--- src/rtl/nlfm_pulse_receiver.sv ---
`default_nettype none
// ============================================================================
// Module      : nlfm_pulse_receiver
// Description : Pulse detector with a windowed zero-crossing counter for an
//               offset-binary sample stream. The optional completed-pulse
//               counter is built when NLFM_RX_PULSE_COUNT_EN is defined.
// Revision    : 1.0 - initial release
// ============================================================================
module nlfm_pulse_receiver #(
    parameter int THRESH   = 4096,
    parameter int WIN      = 150,
    parameter int IDLE_MIN = 16
) (
    input  logic        CLOCK_50,
    input  logic        reset,
    input  logic [15:0] signal,
    output logic        pulse_start,
    output logic        pulse_end,
    output logic [11:0] pulse_len,
    output logic        pulse_long,
    output logic        zc_valid,
    output logic [9:0]  zc_count,
    output logic [15:0] pulse_count
);

    localparam logic [0:0]  c_ST_IDLE   = 1'b0;
    localparam logic [0:0]  c_ST_ACTIVE = 1'b1;
    localparam logic [15:0] c_THRESH    = 16'(THRESH);
    localparam logic [9:0]  c_WIN       = 10'(WIN);
    localparam logic [7:0]  c_IDLE_MIN  = 8'(IDLE_MIN);
    localparam logic [11:0] c_IDLE_LEN  = 12'(IDLE_MIN);
    localparam logic [11:0] c_LEN_MAX   = 12'hFFF;

    logic [0:0]  r_state, w_state_nxt;
    logic [15:0] r_sample;
    logic [11:0] r_len, w_len_nxt;
    logic [9:0]  r_win, w_win_nxt;
    logic [9:0]  r_zc, w_zc_nxt;
    logic [7:0]  r_below, w_below_nxt;
    logic        r_prev, w_prev_nxt;
    logic        r_pulse_start, w_pulse_start_nxt;
    logic        r_pulse_end, w_pulse_end_nxt;
    logic        r_zc_valid, w_zc_valid_nxt;
    logic [9:0]  r_zc_count, w_zc_count_nxt;
    logic [11:0] r_pulse_len, w_pulse_len_nxt;
    logic        r_pulse_long, w_pulse_long_nxt;

    logic [15:0] w_s;
    logic        w_neg;
    logic [15:0] w_mag;
    logic        w_hit;
    logic [11:0] w_len_inc;
    logic        w_len_sat;
    logic [9:0]  w_win_inc;
    logic [9:0]  w_zc_inc;
    logic [7:0]  w_below_inc;
    logic        w_win_done;
    logic        w_quiet_done;

    // Offset binary to two's complement; the most negative code saturates.
    assign w_s   = {~r_sample[15], r_sample[14:0]};
    assign w_neg = w_s[15];
    assign w_mag = (w_s == 16'h8000) ? 16'h7FFF : (w_neg ? (~w_s + 16'd1) : w_s);
    assign w_hit = (w_mag >= c_THRESH);

    assign w_len_inc    = (r_len == c_LEN_MAX) ? r_len : r_len + 12'd1;
    assign w_len_sat    = (w_len_inc == c_LEN_MAX);
    assign w_win_inc    = r_win + 10'd1;
    assign w_zc_inc     = r_zc + {9'd0, w_neg ^ r_prev};
    assign w_below_inc  = w_hit ? 8'd0 : r_below + 8'd1;
    assign w_win_done   = (w_win_inc == c_WIN);
    assign w_quiet_done = (w_below_inc == c_IDLE_MIN);

    always_ff @(posedge CLOCK_50) begin
        if (reset) begin
            r_sample      <= 16'h8000;
            r_state       <= c_ST_IDLE;
            r_len         <= '0;
            r_win         <= '0;
            r_zc          <= '0;
            r_below       <= '0;
            r_prev        <= 1'b0;
            r_pulse_start <= 1'b0;
            r_pulse_end   <= 1'b0;
            r_zc_valid    <= 1'b0;
            r_zc_count    <= '0;
            r_pulse_len   <= '0;
            r_pulse_long  <= 1'b0;
        end else begin
            r_sample      <= signal;
            r_state       <= w_state_nxt;
            r_len         <= w_len_nxt;
            r_win         <= w_win_nxt;
            r_zc          <= w_zc_nxt;
            r_below       <= w_below_nxt;
            r_prev        <= w_prev_nxt;
            r_pulse_start <= w_pulse_start_nxt;
            r_pulse_end   <= w_pulse_end_nxt;
            r_zc_valid    <= w_zc_valid_nxt;
            r_zc_count    <= w_zc_count_nxt;
            r_pulse_len   <= w_pulse_len_nxt;
            r_pulse_long  <= w_pulse_long_nxt;
        end
    end

    always_comb begin
        w_state_nxt = r_state;
        case (r_state)
            c_ST_IDLE:   if (w_hit)        w_state_nxt = c_ST_ACTIVE;
            c_ST_ACTIVE: if (w_quiet_done) w_state_nxt = c_ST_IDLE;
            default:                       w_state_nxt = c_ST_IDLE;
        endcase
    end

    always_comb begin
        w_len_nxt         = r_len;
        w_win_nxt         = r_win;
        w_zc_nxt          = r_zc;
        w_below_nxt       = r_below;
        w_prev_nxt        = r_prev;
        w_pulse_start_nxt = 1'b0;
        w_pulse_end_nxt   = 1'b0;
        w_zc_valid_nxt    = 1'b0;
        w_zc_count_nxt    = r_zc_count;
        w_pulse_len_nxt   = r_pulse_len;
        w_pulse_long_nxt  = r_pulse_long;
        case (r_state)
            c_ST_IDLE: begin
                if (w_hit) begin
                    w_pulse_start_nxt = 1'b1;
                    w_len_nxt         = 12'd1;
                    w_win_nxt         = 10'd1;
                    w_zc_nxt          = '0;
                    w_below_nxt       = '0;
                    w_prev_nxt        = w_neg;
                end
            end
            c_ST_ACTIVE: begin
                w_len_nxt   = w_len_inc;
                w_win_nxt   = w_win_inc;
                w_zc_nxt    = w_zc_inc;
                w_below_nxt = w_below_inc;
                w_prev_nxt  = w_neg;
                if (w_win_done) begin
                    w_zc_valid_nxt = 1'b1;
                    w_zc_count_nxt = w_zc_inc;
                    w_win_nxt      = '0;
                    w_zc_nxt       = '0;
                end
                // Trailing quiet samples are not part of the reported length.
                if (w_quiet_done) begin
                    w_pulse_end_nxt  = 1'b1;
                    w_pulse_len_nxt  = w_len_sat ? c_LEN_MAX : w_len_inc - c_IDLE_LEN;
                    w_pulse_long_nxt = w_len_sat;
                    w_len_nxt        = '0;
                    w_win_nxt        = '0;
                    w_zc_nxt         = '0;
                    w_below_nxt      = '0;
                end
            end
            default: ;
        endcase
    end

`ifdef NLFM_RX_PULSE_COUNT_EN
    logic [15:0] r_pulse_count;

    always_ff @(posedge CLOCK_50) begin
        if (reset) begin
            r_pulse_count <= '0;
        end else if (w_pulse_end_nxt) begin
            r_pulse_count <= r_pulse_count + 16'd1;
        end
    end

    assign pulse_count = r_pulse_count;
`else
    assign pulse_count = '0;
`endif

    assign pulse_start = r_pulse_start;
    assign pulse_end   = r_pulse_end;
    assign pulse_len   = r_pulse_len;
    assign pulse_long  = r_pulse_long;
    assign zc_valid    = r_zc_valid;
    assign zc_count    = r_zc_count;

endmodule
`default_nettype wire

--- config.mk ---
export PLATFORM = ihp-sg13g2
export DESIGN_NAME = nlfm_pulse_receiver
export DESIGN_NICKNAME = d
export VERILOG_FILES = /design/src/rtl/nlfm_pulse_receiver.sv
export SDC_FILE = /design/constraint.sdc
export NUM_CORES = 1
export LEC_CHECK = 0
export BUFFER_PORTS_ARGS = -buffer_cell sg13g2_buf_2
export CAP_MARGIN = 20
export CORE_MARGIN = 25
export CORE_UTILIZATION = 50
export DETAILED_ROUTE_END_ITERATION = 7
export PLACE_DENSITY = 0.8
export SETUP_SLACK_MARGIN = 0.15
export SLEW_MARGIN = 0
export SYNTH_ARGS = -nofsm -noshare
export SYNTH_HDL_FRONTEND = slang
export SYNTH_SLANG_ARGS = --single-unit
export TNS_END_PERCENT = 5
--- constraint.sdc ---
create_clock -name CLOCK_50 -period 1.7 [get_ports CLOCK_50]
set_clock_uncertainty 0.05 [all_clocks]
set_input_delay 0.255 -clock CLOCK_50 [delete_from_list [all_inputs] [get_ports CLOCK_50]]
set_output_delay 0.255 -clock CLOCK_50 [all_outputs]
set_load 0.02 [all_outputs]
--- ihp-sg13g2_excerpts/config.mk ---
# From ihp-sg13g2/config.mk (excerpt)
# The design's config.mk overrides what is set with ?=.
export DONT_USE_CELLS += \
sg13g2_lgcp_1 \
sg13g2_sighold \
sg13g2_slgcp_1 \
sg13g2_dfrbp_2
export IO_PLACER_V ?= Metal2
export IO_PLACER_H ?= Metal3
export MIN_ROUTING_LAYER    ?= Metal2
export MAX_ROUTING_LAYER    ?= Metal5
--- ihp-sg13g2_excerpts/tech.lef ---
# From ihp-sg13g2/lef/sg13g2_tech.lef (excerpt)
LAYER Metal1
  TYPE ROUTING ;
  DIRECTION HORIZONTAL ;
  PITCH 0.42 ;
  WIDTH 0.16 ;
END Metal1
LAYER Metal2
  TYPE ROUTING ;
  DIRECTION VERTICAL ;
  PITCH 0.48 ;
  WIDTH 0.20 ;
END Metal2
LAYER Metal3
  TYPE ROUTING ;
  DIRECTION HORIZONTAL ;
  PITCH 0.42 ;
  WIDTH 0.20 ;
END Metal3
LAYER Metal4
  TYPE ROUTING ;
  DIRECTION VERTICAL ;
  PITCH 0.48 ;
  WIDTH 0.20 ;
END Metal4
LAYER Metal5
  TYPE ROUTING ;
  DIRECTION HORIZONTAL ;
  PITCH 0.42 ;
  WIDTH 0.20 ;
END Metal5
# From ihp-sg13g2/lef/sg13g2_stdcell.lef (excerpt)
SITE CoreSite
  CLASS CORE ;
  SIZE 0.48 BY 3.78 ;
END CoreSite
--- ihp-sg13g2_excerpts/setRC.tcl ---
# From ihp-sg13g2/setRC.tcl (excerpt)
# Resistance in kohm and capacitance in pF, per um of wire. Final timing uses extracted values instead.
set_layer_rc -layer Metal2 -resistance 2.53519E-03 -capacitance 1.69121E-04
set_layer_rc -layer Metal3 -resistance 1.54329E-03 -capacitance 1.82832E-04
set_layer_rc -layer Metal4 -resistance 6.31424E-04 -capacitance 1.66454E-04
set_layer_rc -layer Metal5 -resistance 6.84051E-04 -capacitance 8.57431E-05
set_wire_rc -signal -resistance 2.07259E-03 -capacitance 1.73072E-04
set_wire_rc -clock -resistance 2.48603E-03 -capacitance 1.44812E-04
--- ihp-sg13g2_excerpts/cells.lib ---
/* Excerpt of the cell library that the flow read, with its values unchanged. It holds, for a
   selection of cell families, the type with the most instances after synthesis of run 1. It also
   covers part of the worst setup path after layout of run 1. Delay tables are given for some arcs
   of that path, cut to the rows and columns near its slews and loads. Of an arc's conditions, only
   those that set its delay on the path are kept. Further tables are examples, with their first few
   index points only. Other cells, attributes and tables are omitted. */
/* ihp-sg13g2/lib/sg13g2_stdcell_typ_1p20V_25C.lib */
library (sg13g2_stdcell_typ_1p20V_25C) {
  delay_model : table_lookup;
  capacitive_load_unit (1,pf);
  leakage_power_unit : "1pW";
  time_unit : "1ns";
  voltage_unit : "1V";
  nom_temperature : 25;
  nom_voltage : 1.2;
  operating_conditions (sg13g2_stdcell_typ_1p20V_25C) {
    process : 1;
    temperature : 25;
    voltage : 1.2;
  }
  lu_table_template (TIMING_DELAY_7x7ds1) {
    variable_1 : input_net_transition;
    variable_2 : total_output_net_capacitance;
  }
  power_lut_template (passive_POWER_7x1ds1) {
    variable_1 : input_transition_time;
  }
  cell (sg13g2_and2_1) {
    area : 9.072;
    pin (X) {
      direction : "output";
      function : "(A*B)";
      timing () {
        related_pin : "B";
        timing_sense : positive_unate;
        timing_type : combinational;
        cell_rise (TIMING_DELAY_7x7ds1) {
          index_1 ("0.0966, 0.174");
          index_2 ("0.0234, 0.039");
          values ( \
            "0.171414, 0.21506", \
            "0.19369, 0.237393" \
          );
        }
      }
    }
    pin (A) {
      direction : "input";
      capacitance : 0.00254256;
    }
    pin (B) {
      direction : "input";
      capacitance : 0.00253612;
    }
  }
  cell (sg13g2_buf_1) {
    area : 7.2576;
    pin (X) {
      direction : "output";
      function : "A";
      timing () {
        related_pin : "A";
        timing_sense : positive_unate;
        timing_type : combinational;
        cell_rise (TIMING_DELAY_7x7ds1) {
          index_1 ("0.0966, 0.174");
          index_2 ("0.001, 0.0234, 0.039, 0.0648");
          values ( \
            "0.0829743, 0.149228, 0.192875, 0.26469", \
            "0.103788, 0.170779, 0.214343, 0.286279" \
          );
        }
      }
    }
    pin (A) {
      direction : "input";
      capacitance : 0.00226339;
    }
  }
  cell (sg13g2_dfrbpq_1) {
    area : 48.9888;
    cell_leakage_power : 510.516;
    pin (Q) {
      direction : "output";
      function : "IQ";
    }
    pin (CLK) {
      direction : "input";
      capacitance : 0.00276968;
      internal_power () {
        rise_power (passive_POWER_7x1ds1) {
          index_1 ("0.0186, 0.0966");
          values ( \
            "0.0110468, 0.0106605" \
          );
        }
      }
    }
    pin (D) {
      direction : "input";
      capacitance : 0.00141962;
    }
    pin (RESET_B) {
      direction : "input";
      capacitance : 0.00508666;
    }
    ff (IQ,IQN) {
      clear : "RESET_B'";
      clocked_on : "CLK";
      next_state : "D";
    }
  }
  cell (sg13g2_nand2_1) {
    area : 7.2576;
    cell_leakage_power : 81.2456;
    pin (Y) {
      direction : "output";
      function : "!(A*B)";
    }
    pin (A) {
      direction : "input";
      capacitance : 0.00288593;
    }
    pin (B) {
      direction : "input";
      capacitance : 0.00297812;
    }
  }
  cell (sg13g2_nand4_1) {
    area : 10.8864;
    pin (Y) {
      direction : "output";
      function : "!(A*B*C*D)";
      timing () {
        related_pin : "C";
        timing_sense : negative_unate;
        timing_type : combinational;
        cell_fall (TIMING_DELAY_7x7ds1) {
          index_1 ("0.0186, 0.0966");
          index_2 ("0.001, 0.0234, 0.039");
          values ( \
            "0.0791897, 0.257114, 0.379621", \
            "0.10484, 0.287102, 0.410026" \
          );
        }
      }
    }
    pin (A) {
      direction : "input";
      capacitance : 0.00287103;
    }
    pin (B) {
      direction : "input";
      capacitance : 0.00301034;
    }
    pin (C) {
      direction : "input";
      capacitance : 0.00302907;
    }
    pin (D) {
      direction : "input";
      capacitance : 0.00299934;
    }
  }
  cell (sg13g2_nor2_1) {
    area : 7.2576;
    cell_leakage_power : 82.9235;
    pin (Y) {
      direction : "output";
      function : "!(A+B)";
    }
    pin (A) {
      direction : "input";
      capacitance : 0.00304068;
    }
    pin (B) {
      direction : "input";
      capacitance : 0.00291906;
    }
  }
  cell (sg13g2_nor2b_1) {
    area : 9.072;
    pin (Y) {
      direction : "output";
      function : "!(A+!B_N)";
      timing () {
        related_pin : "B_N";
        timing_sense : positive_unate;
        timing_type : combinational;
        cell_rise (TIMING_DELAY_7x7ds1) {
          index_1 ("0.0966, 0.174");
          index_2 ("0.001, 0.0234");
          values ( \
            "0.105429, 0.236985", \
            "0.126989, 0.258726" \
          );
        }
      }
    }
    pin (A) {
      direction : "input";
      capacitance : 0.00292348;
    }
    pin (B_N) {
      direction : "input";
      capacitance : 0.00226593;
    }
  }
  cell (sg13g2_o21ai_1) {
    area : 9.072;
    cell_leakage_power : 126.64;
    pin (Y) {
      direction : "output";
      function : "!((A1+A2)*B1)";
      timing () {
        related_pin : "B1";
        timing_sense : negative_unate;
        timing_type : combinational;
        when : "(!A1 * A2)";
        cell_fall (TIMING_DELAY_7x7ds1) {
          index_1 ("0.0966, 0.174");
          index_2 ("0.001, 0.0234");
          values ( \
            "0.0513187, 0.164905", \
            "0.0623565, 0.198658" \
          );
        }
      }
    }
    pin (A1) {
      direction : "input";
      capacitance : 0.00337155;
    }
    pin (A2) {
      direction : "input";
      capacitance : 0.0033406;
    }
    pin (B1) {
      direction : "input";
      capacitance : 0.00320963;
    }
  }
}
# Cells and area after synthesis of run 1, for the excerpt's cell types

Cells by type:

| cell             | count | area (µm²) |
|---|---|---|
| dfrbpq_1         | 84    | 4,115.1 |
| o21ai_1          | 53    | 480.8 |
| nand2_1          | 52    | 377.4 |
| nor2_1           | 44    | 319.3 |
| buf_1            | 40    | 290.3 |
| nor2b_1          | 32    | 290.3 |
| and2_1           | 18    | 163.3 |
| nand4_1          | 12    | 130.6 |
| other types (29) | 180   | 1,910.3 |
| all cells        | 515   | 8,077.5 |

# Cell delays on the worst setup path of the routed design of run 1

Loads are pin plus wire capacitance. Wire resistance can move a delay away from a plain table lookup.

Path type: reg2reg
Launch clock arrival: 0.3368 ns

Arcs:

| cell     | arc      | transitions  | wire delay to the input (ns) | slew at the input (ns) | output load (pF) | cell delay (ns) |
|---|---|---|---|---|---|---|
| dfrbpq_1 | CLK -> Q | rise -> rise | 0.0000                       | 0.0357                 | 0.0306           | 0.2495 |
| nor2b_1  | B_N -> Y | rise -> rise | 0.0005                       | 0.1295                 | 0.0092           | 0.1627 |
| nand4_1  | C -> Y   | rise -> fall | 0.0001                       | 0.0966                 | 0.0112           | 0.1881 |
| nor2b_2  | A -> Y   | fall -> rise | 0.0002                       | 0.1583                 | 0.0255           | 0.1501 |
| and2_1   | B -> X   | rise -> rise | 0.0004                       | 0.1377                 | 0.0327           | 0.2090 |
| buf_1    | A -> X   | rise -> rise | 0.0006                       | 0.1404                 | 0.0244           | 0.1640 |
| o21ai_1  | B1 -> Y  | rise -> fall | 0.0002                       | 0.1061                 | 0.0052           | 0.0745 |
| a21oi_1  | A2 -> Y  | fall -> rise | 0.0000                       | 0.0576                 | 0.0035           | 0.0839 |

Arrival time: 1.6207 ns
Required time: 1.8571 ns
Setup slack: 0.2364 ns

==> impl_metrics.tcl, run 1 <==
set metrics [dict create \
    status "finished, violations left" \
    violations "max-fanout violations" \
    cts_tree "done" \
    synth_area_leader_cell "dfrbpq_1" \
    setup_tns_ns 0 \
    clock_latency_ns 0.34 \
    r2r-start "r_win[0]" \
    critical_path.slowest_cell "dfrbpq_1" \
    ys.flop_type "dfrbpq_1" \
    grt_pass1_vias 3711 \
    antenna_cells 0 \
    worstSetupPathDepth 7 \
    grt_overflow 0 \
    post-route-period-util_pct 86.1 \
    crit_buf_inv 1 \
    crit_path_max_incr_delay_ns 0.25 \
    cp.required_ns 1.86 \
    power_density_nw_per_um2 433 \
    crit_start "r_win[0]" \
    maxSlewHeadroom_pct 89.7 \
    crit_fanout 6 \
    rows 33 \
    irDropWorstVdd_mv 8.39 \
    taps 0 \
    die_h_um 177 \
    placed_cells 638 \
    yosys_warnings 1 \
    rsz0062_at_grt "yes" \
    place_area_um2 9010 \
    drive_above_1_share_pct 12.8 \
    hpwl_um 10900 \
    hold_viol_final 0 \
    crit_end "zc_count[4]" \
    wl_metal2_um 7720 \
    rrSetupSlack_ns 0.24 \
    viasPerCell 5.45 \
    total_leakage_power_nw 427 \
    layout.cells.non_filler 678 \
    wl_per_cell_um 20.5 \
    critPathKind "reg -> reg" \
    grt_antenna_before_repair 0 \
    path_cells "nor2b_1 > nand4_1 > nor2b_2 > and2_1 > buf_1 > o21ai_1 > a21oi_1" \
    die_area_um2 31400 \
    hold_class "in -> reg" \
    r2r_cells 7 \
    ant_nets 0 \
    tightest_slew_ns 0.258 \
    pin_count 60 \
    timing.rr.end "zc_count[4]" \
    final_area_um2 9650 \
    routed-via-count 3696 \
    syn2layout_area_growth_pct 19.5 \
    metal3WireLength_um 5880 \
    initial_core_util_pct 51.3 \
    synth_area_per_cell_um2 15.7 \
    syn_area_um2 8080 \
    maxCapViolations 0 \
    slew_violations 0 \
    netlist.area_leader.share_pct 50.9 \
    initialDrtViolationCount 196 \
    nets 686 \
    synthCells 515 \
    post-cts-setup-buffer-count 0 \
    io_buffer_count 43 \
    root_buffer "buf_4" \
    h-tree-depth 4 \
    synth.distinct_cells 37 \
    drt_first_pass_iters 5 \
    cp_top_family "simple AND/OR/NAND/NOR gates" \
    post-route-min-period_ns 1.46 \
    wirelength_um 13900 \
    ys_seq_elements 84 \
    dr_wl_metal4_um 270 \
    grt_pass1_wl_um 22600 \
    clk_pin_slew_worst_paths_ns 0.04 \
    gp_congestion 0.489 \
    grt_max_degree 17 \
    cp-start-kind "register" \
    gr-usage-all-layers_pct 6.17 \
    final.fill_count 828 \
    dieWidth_um 177 \
    synth.area.top_cells "dfrbpq_1 51%, o21ai_1 6.0%, nand2_1 4.7%" \
    core_area_um2 15700 \
    drc 0 \
    cts_buffer_depth 2 \
    cts.sinks 84 \
    fanout_violations 1 \
    cp.arrival_ns 1.62 \
    final_cell_mix "84 x dfrbpq_1, 84 x tiehi, 53 x o21ai_1, 52 x nand2_1, 46 x buf_2" \
    end_kind "register" \
    cts_made_buffers 17 \
    yosysSeqAreaShare_pct 50.9 \
    finalSetupViolations 0 \
    fmax_mhz 683 \
]
[cell type report]
cell class	instances	area (um2)	share of cell area, %
inverters	11	59.9	0.620
clock inverters	12	65.3	0.677
clock buffers	17	392	4.06
repair buffers	92	867	8.98
flip-flops and latches	84	4120	42.6
tie cells	100	726	7.52
multi-input cells	362	3430	35.5
[sequential cells by signal, indices dropped and copies added (netlist names)]
register	count
r_state	1
zc_valid	1
r_len	12
r_sample	16
pulse_start	1
r_zc	10
zc_count	10
pulse_long	1
pulse_end	1
r_prev	1
r_below	8
pulse_len	12
r_win	10
[cell usage after synthesis, types with 5 or more instances]
master    number
buf_1         40
nor2b_1       32
nor3_1        26
nand2b_1       6
buf_2         12
nor4_1         5
a22oi_1        6
nand2_1       52
nand4_1       12
inv_1         11
and2_1        18
xor2_1         9
xnor2_1        6
nor2_1        44
a21oi_2        9
o21ai_1       53
a21oi_1       41
nand3_1       14
dfrbpq_1      84
[worst min path at each step]
stage	startpoint	endpoint	cells after the start
floorplan	r_zc[9]	r_zc[9]	2
global placement	zc_count[6]	zc_count[6]	2
detailed placement	zc_count[5]	zc_count[5]	2
CTS	signal[14]	r_sample[14]	2
global route	signal[7]	r_sample[7]	2
finish	signal[2]	r_sample[2]	2
[report_power, final]
group | internal, mW | switching, mW
logic | 0.0769 | 0.132
registers | 2.71 | 0.0166
clock network | 0.731 | 0.520
[layer usage]
| metal | up-vias | part of all wire (%) | global-route usage, % |
|---|---|---|---|
| Metal2 | 1604 | 56 | 15.5 |
| Metal4 | 0 | 1.9 | 0 |
| Metal1 | 2020 | - | - |
| Metal5 | - | 0 | 0 |
| Metal3 | 72 | 42 | 9.78 |
[cells by family after synthesis]
family	share of synthesized area [%]
xor+xnor	2.70
buf+inv	6.51
other cells	0.180
simple gates	25.4
compound gates	13.9
mux	0.449
flops	50.9
[what timing repair did]
action	4_1_cts	5_1_grt
endpoints found under the setup margin	0	25
endpoints found under the hold margin	0	11
gates resized for setup	0	4
hold buffers	0	11
[stage by stage]
stage | setup WS (ns) | hold slack, ns | utilization (%) | power [mW]
after floorplan | 0.430 | 0.238 | - | 2.89
after global placement | 0.266 | 0.233 | 57.2 | 2.93
after detailed placement | 0.207 | 0.236 | 57.2 | 2.94
after CTS | 0.178 | 0.00000408 | 60.1 | 4.19
after global routing | 0.107 | 0.00187 | 61.3 | 4.32
final | 0.236 | 0.0253 | 61.3 | 4.18
No activity file was read; power rests on OpenSTA's default activity.
==> run 2, diff against run 1 <==
- CORE_MARGIN: 25 -> default
- RECOVER_POWER: default -> 100
==> run 2 against run 1 <==
Design area rose by 0.38%. Sequential power barely moved. Maximum frequency fell by 3.5%. Critical path type unchanged. Core utilization barely moved. Critical path depth did not move. Register-to-register slack got worse by 0.05 ns. The run still ends with max-fanout violations unresolved. First-iteration DRC count rose by 92%. Hold slack improved by 0.029 ns. Clock power barely moved. Critical endpoint is now zc_count[0].
==> impl_metrics.tcl, run 2 (synthesized netlist as in run 1, its figures left out) <==
set metrics [dict create \
    cts_tree "done" \
    rows 33 \
    fanout_violations 1 \
    critPathKind "reg -> reg" \
    grt_overflow 0 \
    top_register "r_sample" \
    die_area_um2 26300 \
    nets 696 \
    wl_per_cell_um 20.3 \
    maxCapViolations 0 \
    post-route-min-period_ns 1.52 \
    io_buffer_count 43 \
    core_area_um2 15800 \
    cp-start-kind "register" \
    pin_count 60 \
    viasPerCell 5.57 \
    rsz0062_at_grt "yes" \
    holdPathEnd "r_sample[2]" \
    cp.required_ns 1.85 \
    cts_buffer_depth 2 \
    clock_latency_ns 0.33 \
    final_cell_mix "84 x dfrbpq_1, 84 x tiehi, 68 x buf_1, 53 x nand2_1, 53 x o21ai_1" \
    total_leakage_power_nw 425 \
    die_h_um 162 \
    setup_ws_ns 0.183 \
    antenna_cells 0 \
    grt_antenna_before_repair 0 \
    cts.sinks 84 \
    gr-usage-all-layers_pct 7.18 \
    dieWidth_um 162 \
    violations "max-fanout violations" \
    slew_violations 0 \
    routed-via-count 3834 \
    clk_pin_slew_worst_paths_ns 0.03 \
    setup_tns_ns 0 \
    power_density_nw_per_um2 432 \
    initial_core_util_pct 51.1 \
    finalPower_mw 4.19 \
    grt_pass1_vias 3721 \
    finalSetupViolations 0 \
    wirelength_um 13900 \
    tightest_slew_ns 0.236 \
    taps 0 \
    fin_hold_ws_ns 0.0547 \
    r2r-start "r_win[7]" \
    drt_first_pass_iters 4 \
    final_area_um2 9690 \
    drc 0 \
    gp_congestion 0.499 \
    syn2layout_area_growth_pct 20.0 \
    maxSlewHeadroom_pct 90.6 \
    crit_start "r_win[7]" \
    drive_above_1_share_pct 7.70 \
    ant_nets 0 \
    hpwl_um 10400 \
    hold_class "in -> reg" \
    cts_made_buffers 17 \
    r2r_cells 7 \
    hold_viol_final 0 \
    whs_path_depth 2 \
    initialDrtViolationCount 376 \
    cp.arrival_ns 1.67 \
    place_area_um2 9000 \
    place_ws_ns 0.148 \
    largest_reg_flops 16 \
    grt_pass1_wl_um 22200 \
    fmax_mhz 659 \
    status "finished, violations left" \
    min_from "signal[2]" \
    post-route-period-util_pct 89.2 \
    root_buffer "buf_4" \
    timing.rr.end "zc_count[0]" \
    grt_max_degree 17 \
    end_kind "register" \
    rrSetupSlack_ns 0.18 \
    h-tree-depth 4 \
    crit_fanout 7 \
    irDropWorstVdd_mv 12.3 \
]
==> run 2: changes by cell type in the layout (fill, tap and decap cells not counted), moves of 2 or more <==
cell / previous run / this run
dlygate4sd3_1: 11 / 15
buf_1: 34 / 68
a21oi_2: 9 / 7
and2_1: 16 / 18
and2_2: 2 / 0
a21oi_1: 41 / 43
buf_2: 46 / 18
==> run 2: worst max-delay path: stages (launching register included) <==
cell and delay [ns]:
dfrbpq_1 0.25, inv_1 0.12, nor3_1 0.19, nor2b_2 0.21, and2_1 0.23, buf_1 0.15
o21ai_1 0.09, a21oi_1 0.09
==> run 2: report_power, final <==
part           internal (mW)  total (mW)  switching (mW)
Clock                  0.730        1.25           0.522
Sequential              2.71        2.73          0.0203
Combinational         0.0804       0.212           0.132
==> run 2: repair_timing <==
action,in CTS,in global routing
pin swaps,0,2
gates resized for setup,1,4
hold endpoints to repair,0,15
setup buffers,0,7
hold buffers,0,15
setup endpoints to repair,2,45
==> run 2: worst max path at each step <==
stage / to / slack (ns) / depth (start not counted)
final: zc_count[0] / 0.18 / 7
after global routing: pulse_len[3] / 0.07 / 8
after CTS: pulse_len[0] / 0.16 / 8
after detailed placement: pulse_len[6] / 0.15 / 8
after global placement: r_win[4] / 0.19 / 8
after floorplan: r_zc[8] / 0.43 / 8
==> run 2: area by class of cell <==
| class | instances | area, um2 |
|---|---|---|
| flip-flops and latches | 84 | 4120 |
| fillers | 835 | 6120 |
| inverters | 11 | 59.9 |
| clock inverters | 12 | 65.3 |
| multi-input cells | 362 | 3410 |
| clock buffers | 17 | 392 |
| repair buffers | 102 | 925 |
| tie cells | 100 | 726 |
==> run 2: layer usage <==
layer   track usage (%)  up-vias  wire length (um)
Metal5                0        -                49
Metal1                -     2034                 -
Metal3             11.0      103              5790
Metal4                0        6               452
Metal2             18.7     1691              7650
==> run 2: stage by stage <==
| stage | std cells | util, % |
|---|---|---|
| floorplan | 613 | - |
| global placement | 637 | 57.0 |
| detailed placement | 637 | 57.0 |
| CTS | 666 | 59.9 |
| global route | 688 | 61.3 |
| finish | 688 | 61.3 |
==> run 3, diff against run 2 <==
- ABC_AREA: default -> 1
- MAX_ROUTING_LAYER: default -> Metal4
- PLACE_DENSITY: 0.8 -> 0.81
==> run 3 against run 2 <==
The flow finishes with violations (max-fanout violations, negative setup slack). Sequential share of layout area decreased by 0.51 points. Largest power group unchanged. Highest routed layer is now Metal4. Largest cell class unchanged. Sequential power about the same. Critical endpoint is now r_win[4]. Synthesized cell count down 11%.
==> impl_metrics.tcl, run 3 <==
set metrics [dict create \
    grt_busiest_layer "Metal2" \
    drive_above_1_share_pct 15.7 \
    status "finished, violations left" \
    cp-start-kind "register" \
    cp.arrival_ns 1.87 \
    post-route-min-period_ns 1.70 \
    cts_buffer_depth 2 \
    largest_reg_flops 16 \
    ys_seq_elements 84 \
    fmax_mhz 587 \
    crit_fanout 2 \
    use_metal3_pct 10.8 \
    drt_first_pass_iters 4 \
    nets 717 \
    antenna_cells 0 \
    clock_latency_ns 0.34 \
    fanout_violations 1 \
    cp.required_ns 1.87 \
    finalPower_mw 4.22 \
    r2r_cells 20 \
    p_int_mw 3.54 \
    post-route-period-util_pct 100 \
    clockPowerShare_pct 29.6 \
    rsz0062_at_grt "yes" \
    hold_class "in -> reg" \
    total_leakage_power_nw 326 \
    initialDrtViolationCount 250 \
    root_buffer "buf_4" \
    grt_antenna_before_repair 0 \
    rows 31 \
    finalSetupViolations 1 \
    initial_core_util_pct 52.0 \
    yosys_warnings 1 \
    cts_made_buffers 17 \
    grt_pass1_vias 3588 \
    tightest_slew_ns 0.226 \
    core_area_um2 14200 \
    grt_util_metal2_pct 19.9 \
    hold_viol_final 0 \
    netlist.area_leader.share_pct 55.9 \
    critPathKind "reg -> reg" \
    ant_nets 0 \
    die_area_um2 24500 \
    end_kind "register" \
    top_register "r_sample" \
    hpwl_um 9430 \
    gp_congestion 0.630 \
    synth_area_per_cell_um2 16.1 \
    viasPerCell 5.22 \
    synthCells 459 \
    combPwrFrac_pct 5.8 \
    irDropWorstVdd_mv 5.87 \
    switching_share_pct 16.0 \
    synth.distinct_cells 27 \
    maxSlewHeadroom_pct 91.0 \
    yosysSeqAreaShare_pct 55.9 \
    synth.area.top_cells "dfrbpq_1 56%, nand2_1 6.4%, a21oi_1 5.2%" \
    fin_hold_ws_ns 0.0190 \
    taps 0 \
    pin_count 60 \
    synth_common_cells "84 x dfrbpq_1, 65 x nand2_1, 44 x nor2_1, 42 x a21oi_1, 40 x inv_1" \
    grt_pass1_wl_um 21100 \
    routed-via-count 3704 \
    syn_area_um2 7370 \
    h-tree-depth 4 \
    gr-usage-all-layers_pct 10.4 \
    synth.most_common_cell "dfrbpq_1" \
    p_switching_uw 674 \
    cts.sinks 84 \
    io_buffer_count 43 \
    drc 0 \
    synth_area_leader_cell "dfrbpq_1" \
    die_h_um 156 \
    layout.cells.non_filler 709 \
    p_seq_share_pct 64.6 \
    maxCapViolations 0 \
    ys.flop_type "dfrbpq_1" \
    violations "max-fanout violations, negative setup slack" \
    final_cell_mix "102 x buf_1, 84 x tiehi, 77 x dfrbpq_1, 51 x nand2_1, 48 x inv_1" \
    slew_violations 0 \
    dieWidth_um 156 \
    whs_path_depth 2 \
    grt_overflow 0 \
    wl_per_cell_um 19.6 \
    cts_tree "done" \
    placed_cells 617 \
    wirelength_um 13900 \
    grt_util_metal4_pct 0.299 \
    clk_pin_slew_worst_paths_ns 0.04 \
    setup_ws_ns -0.00380 \
    syn2layout_area_growth_pct 33.5 \
    layout_commonest_cell "buf_1" \
    power_density_nw_per_um2 429 \
    grt_max_degree 17 \
]
[run 3: cell type report]
| type | instances | area [um2] |
|---|---|---|
| Multi-Input combinational cell | 297 | 2830 |
| Clock inverter | 12 | 65.3 |
| Sequential cell | 84 | 4130 |
| Tie cell | 100 | 726 |
| Inverter | 44 | 258 |
| Fill cell | 672 | 4340 |
| Clock buffer | 17 | 392 |
| Timing Repair Buffer | 155 | 1440 |
[run 3: final timing paths]
check               from  slack (ns)            to
max             r_win[1]      -0.004      r_win[4]
min reg2reg  zc_count[5]        0.24   zc_count[5]
min           signal[11]        0.02  r_sample[11]
max reg2reg     r_win[1]      -0.004      r_win[4]
[run 3: metal layers]
layer | routed length [um] | up-vias
Metal2 | 7760 | 1624
Metal3 | 5270 | 135
Metal1 | - | 1945
Metal4 | 855 | 0
Metal5 | 0 | -
[run 3: cells by family (layout without fill, tap and decap cells)]
family	Yosys count	in the layout	synth area share (%)
xor gates and xnor gates	22	22	4.33
buffers and inverters	76	228	7.24
DFF	84	84	55.9
AOI/OAI and AO/OA	89	89	11.4
other	2	100	0.197
and+or+nand+nor	186	186	20.9
[run 3: worst max-delay path: stages (launching register included)]
cell and delay [ns]:
dfrbpq_2 0.19, nand2_2 0.06, inv_2 0.04, nand2_2 0.06, nor2_2 0.07, buf_1 0.09, buf_1 0.07, buf_1 0.06
buf_1 0.06, buf_1 0.06, buf_1 0.06, buf_1 0.06, buf_1 0.07, buf_1 0.09, buf_2 0.08, buf_2 0.07
buf_2 0.07, buf_2 0.07, a21oi_1 0.06, nand2b_1 0.09, nor2_1 0.05
[run 3: power groups by stage]
| stage | Sequential (mW) | Clock, mW | Combinational, mW |
|---|---|---|---|
| after detailed placement | 2.75 | 0 | 0.182 |
| after floorplan | 2.75 | 0 | 0.122 |
| final | 2.72 | 1.25 | 0.244 |
| after global placement | 2.75 | 0 | 0.179 |
| after CTS | 2.72 | 1.28 | 0.196 |
| after global routing | 2.72 | 1.36 | 0.271 |
[run 3: per-stage QoR]
step / area [um2] / util, % / worst slack [ns] / TNS, ns
CTS: 9450 / 66.7 / 0.0153 / 0
floorplan: 8080 / - / 0.138 / 0
detailed placement: 8620 / 60.8 / -0.0512 / -0.109
global placement: 8620 / 60.8 / 0.0124 / 0
finish: 9840 / 69.4 / -0.00380 / -0.00380
global route: 9840 / 69.4 / -0.110 / -3.13
[run 3: repair_timing]
action	4_1_cts	5_1_grt
setup buffers	30	19
setup endpoints to repair	51	60
endpoints found under the hold margin	4	10
resized for setup	21	47
hold buffers	4	10
pin swaps	16	30
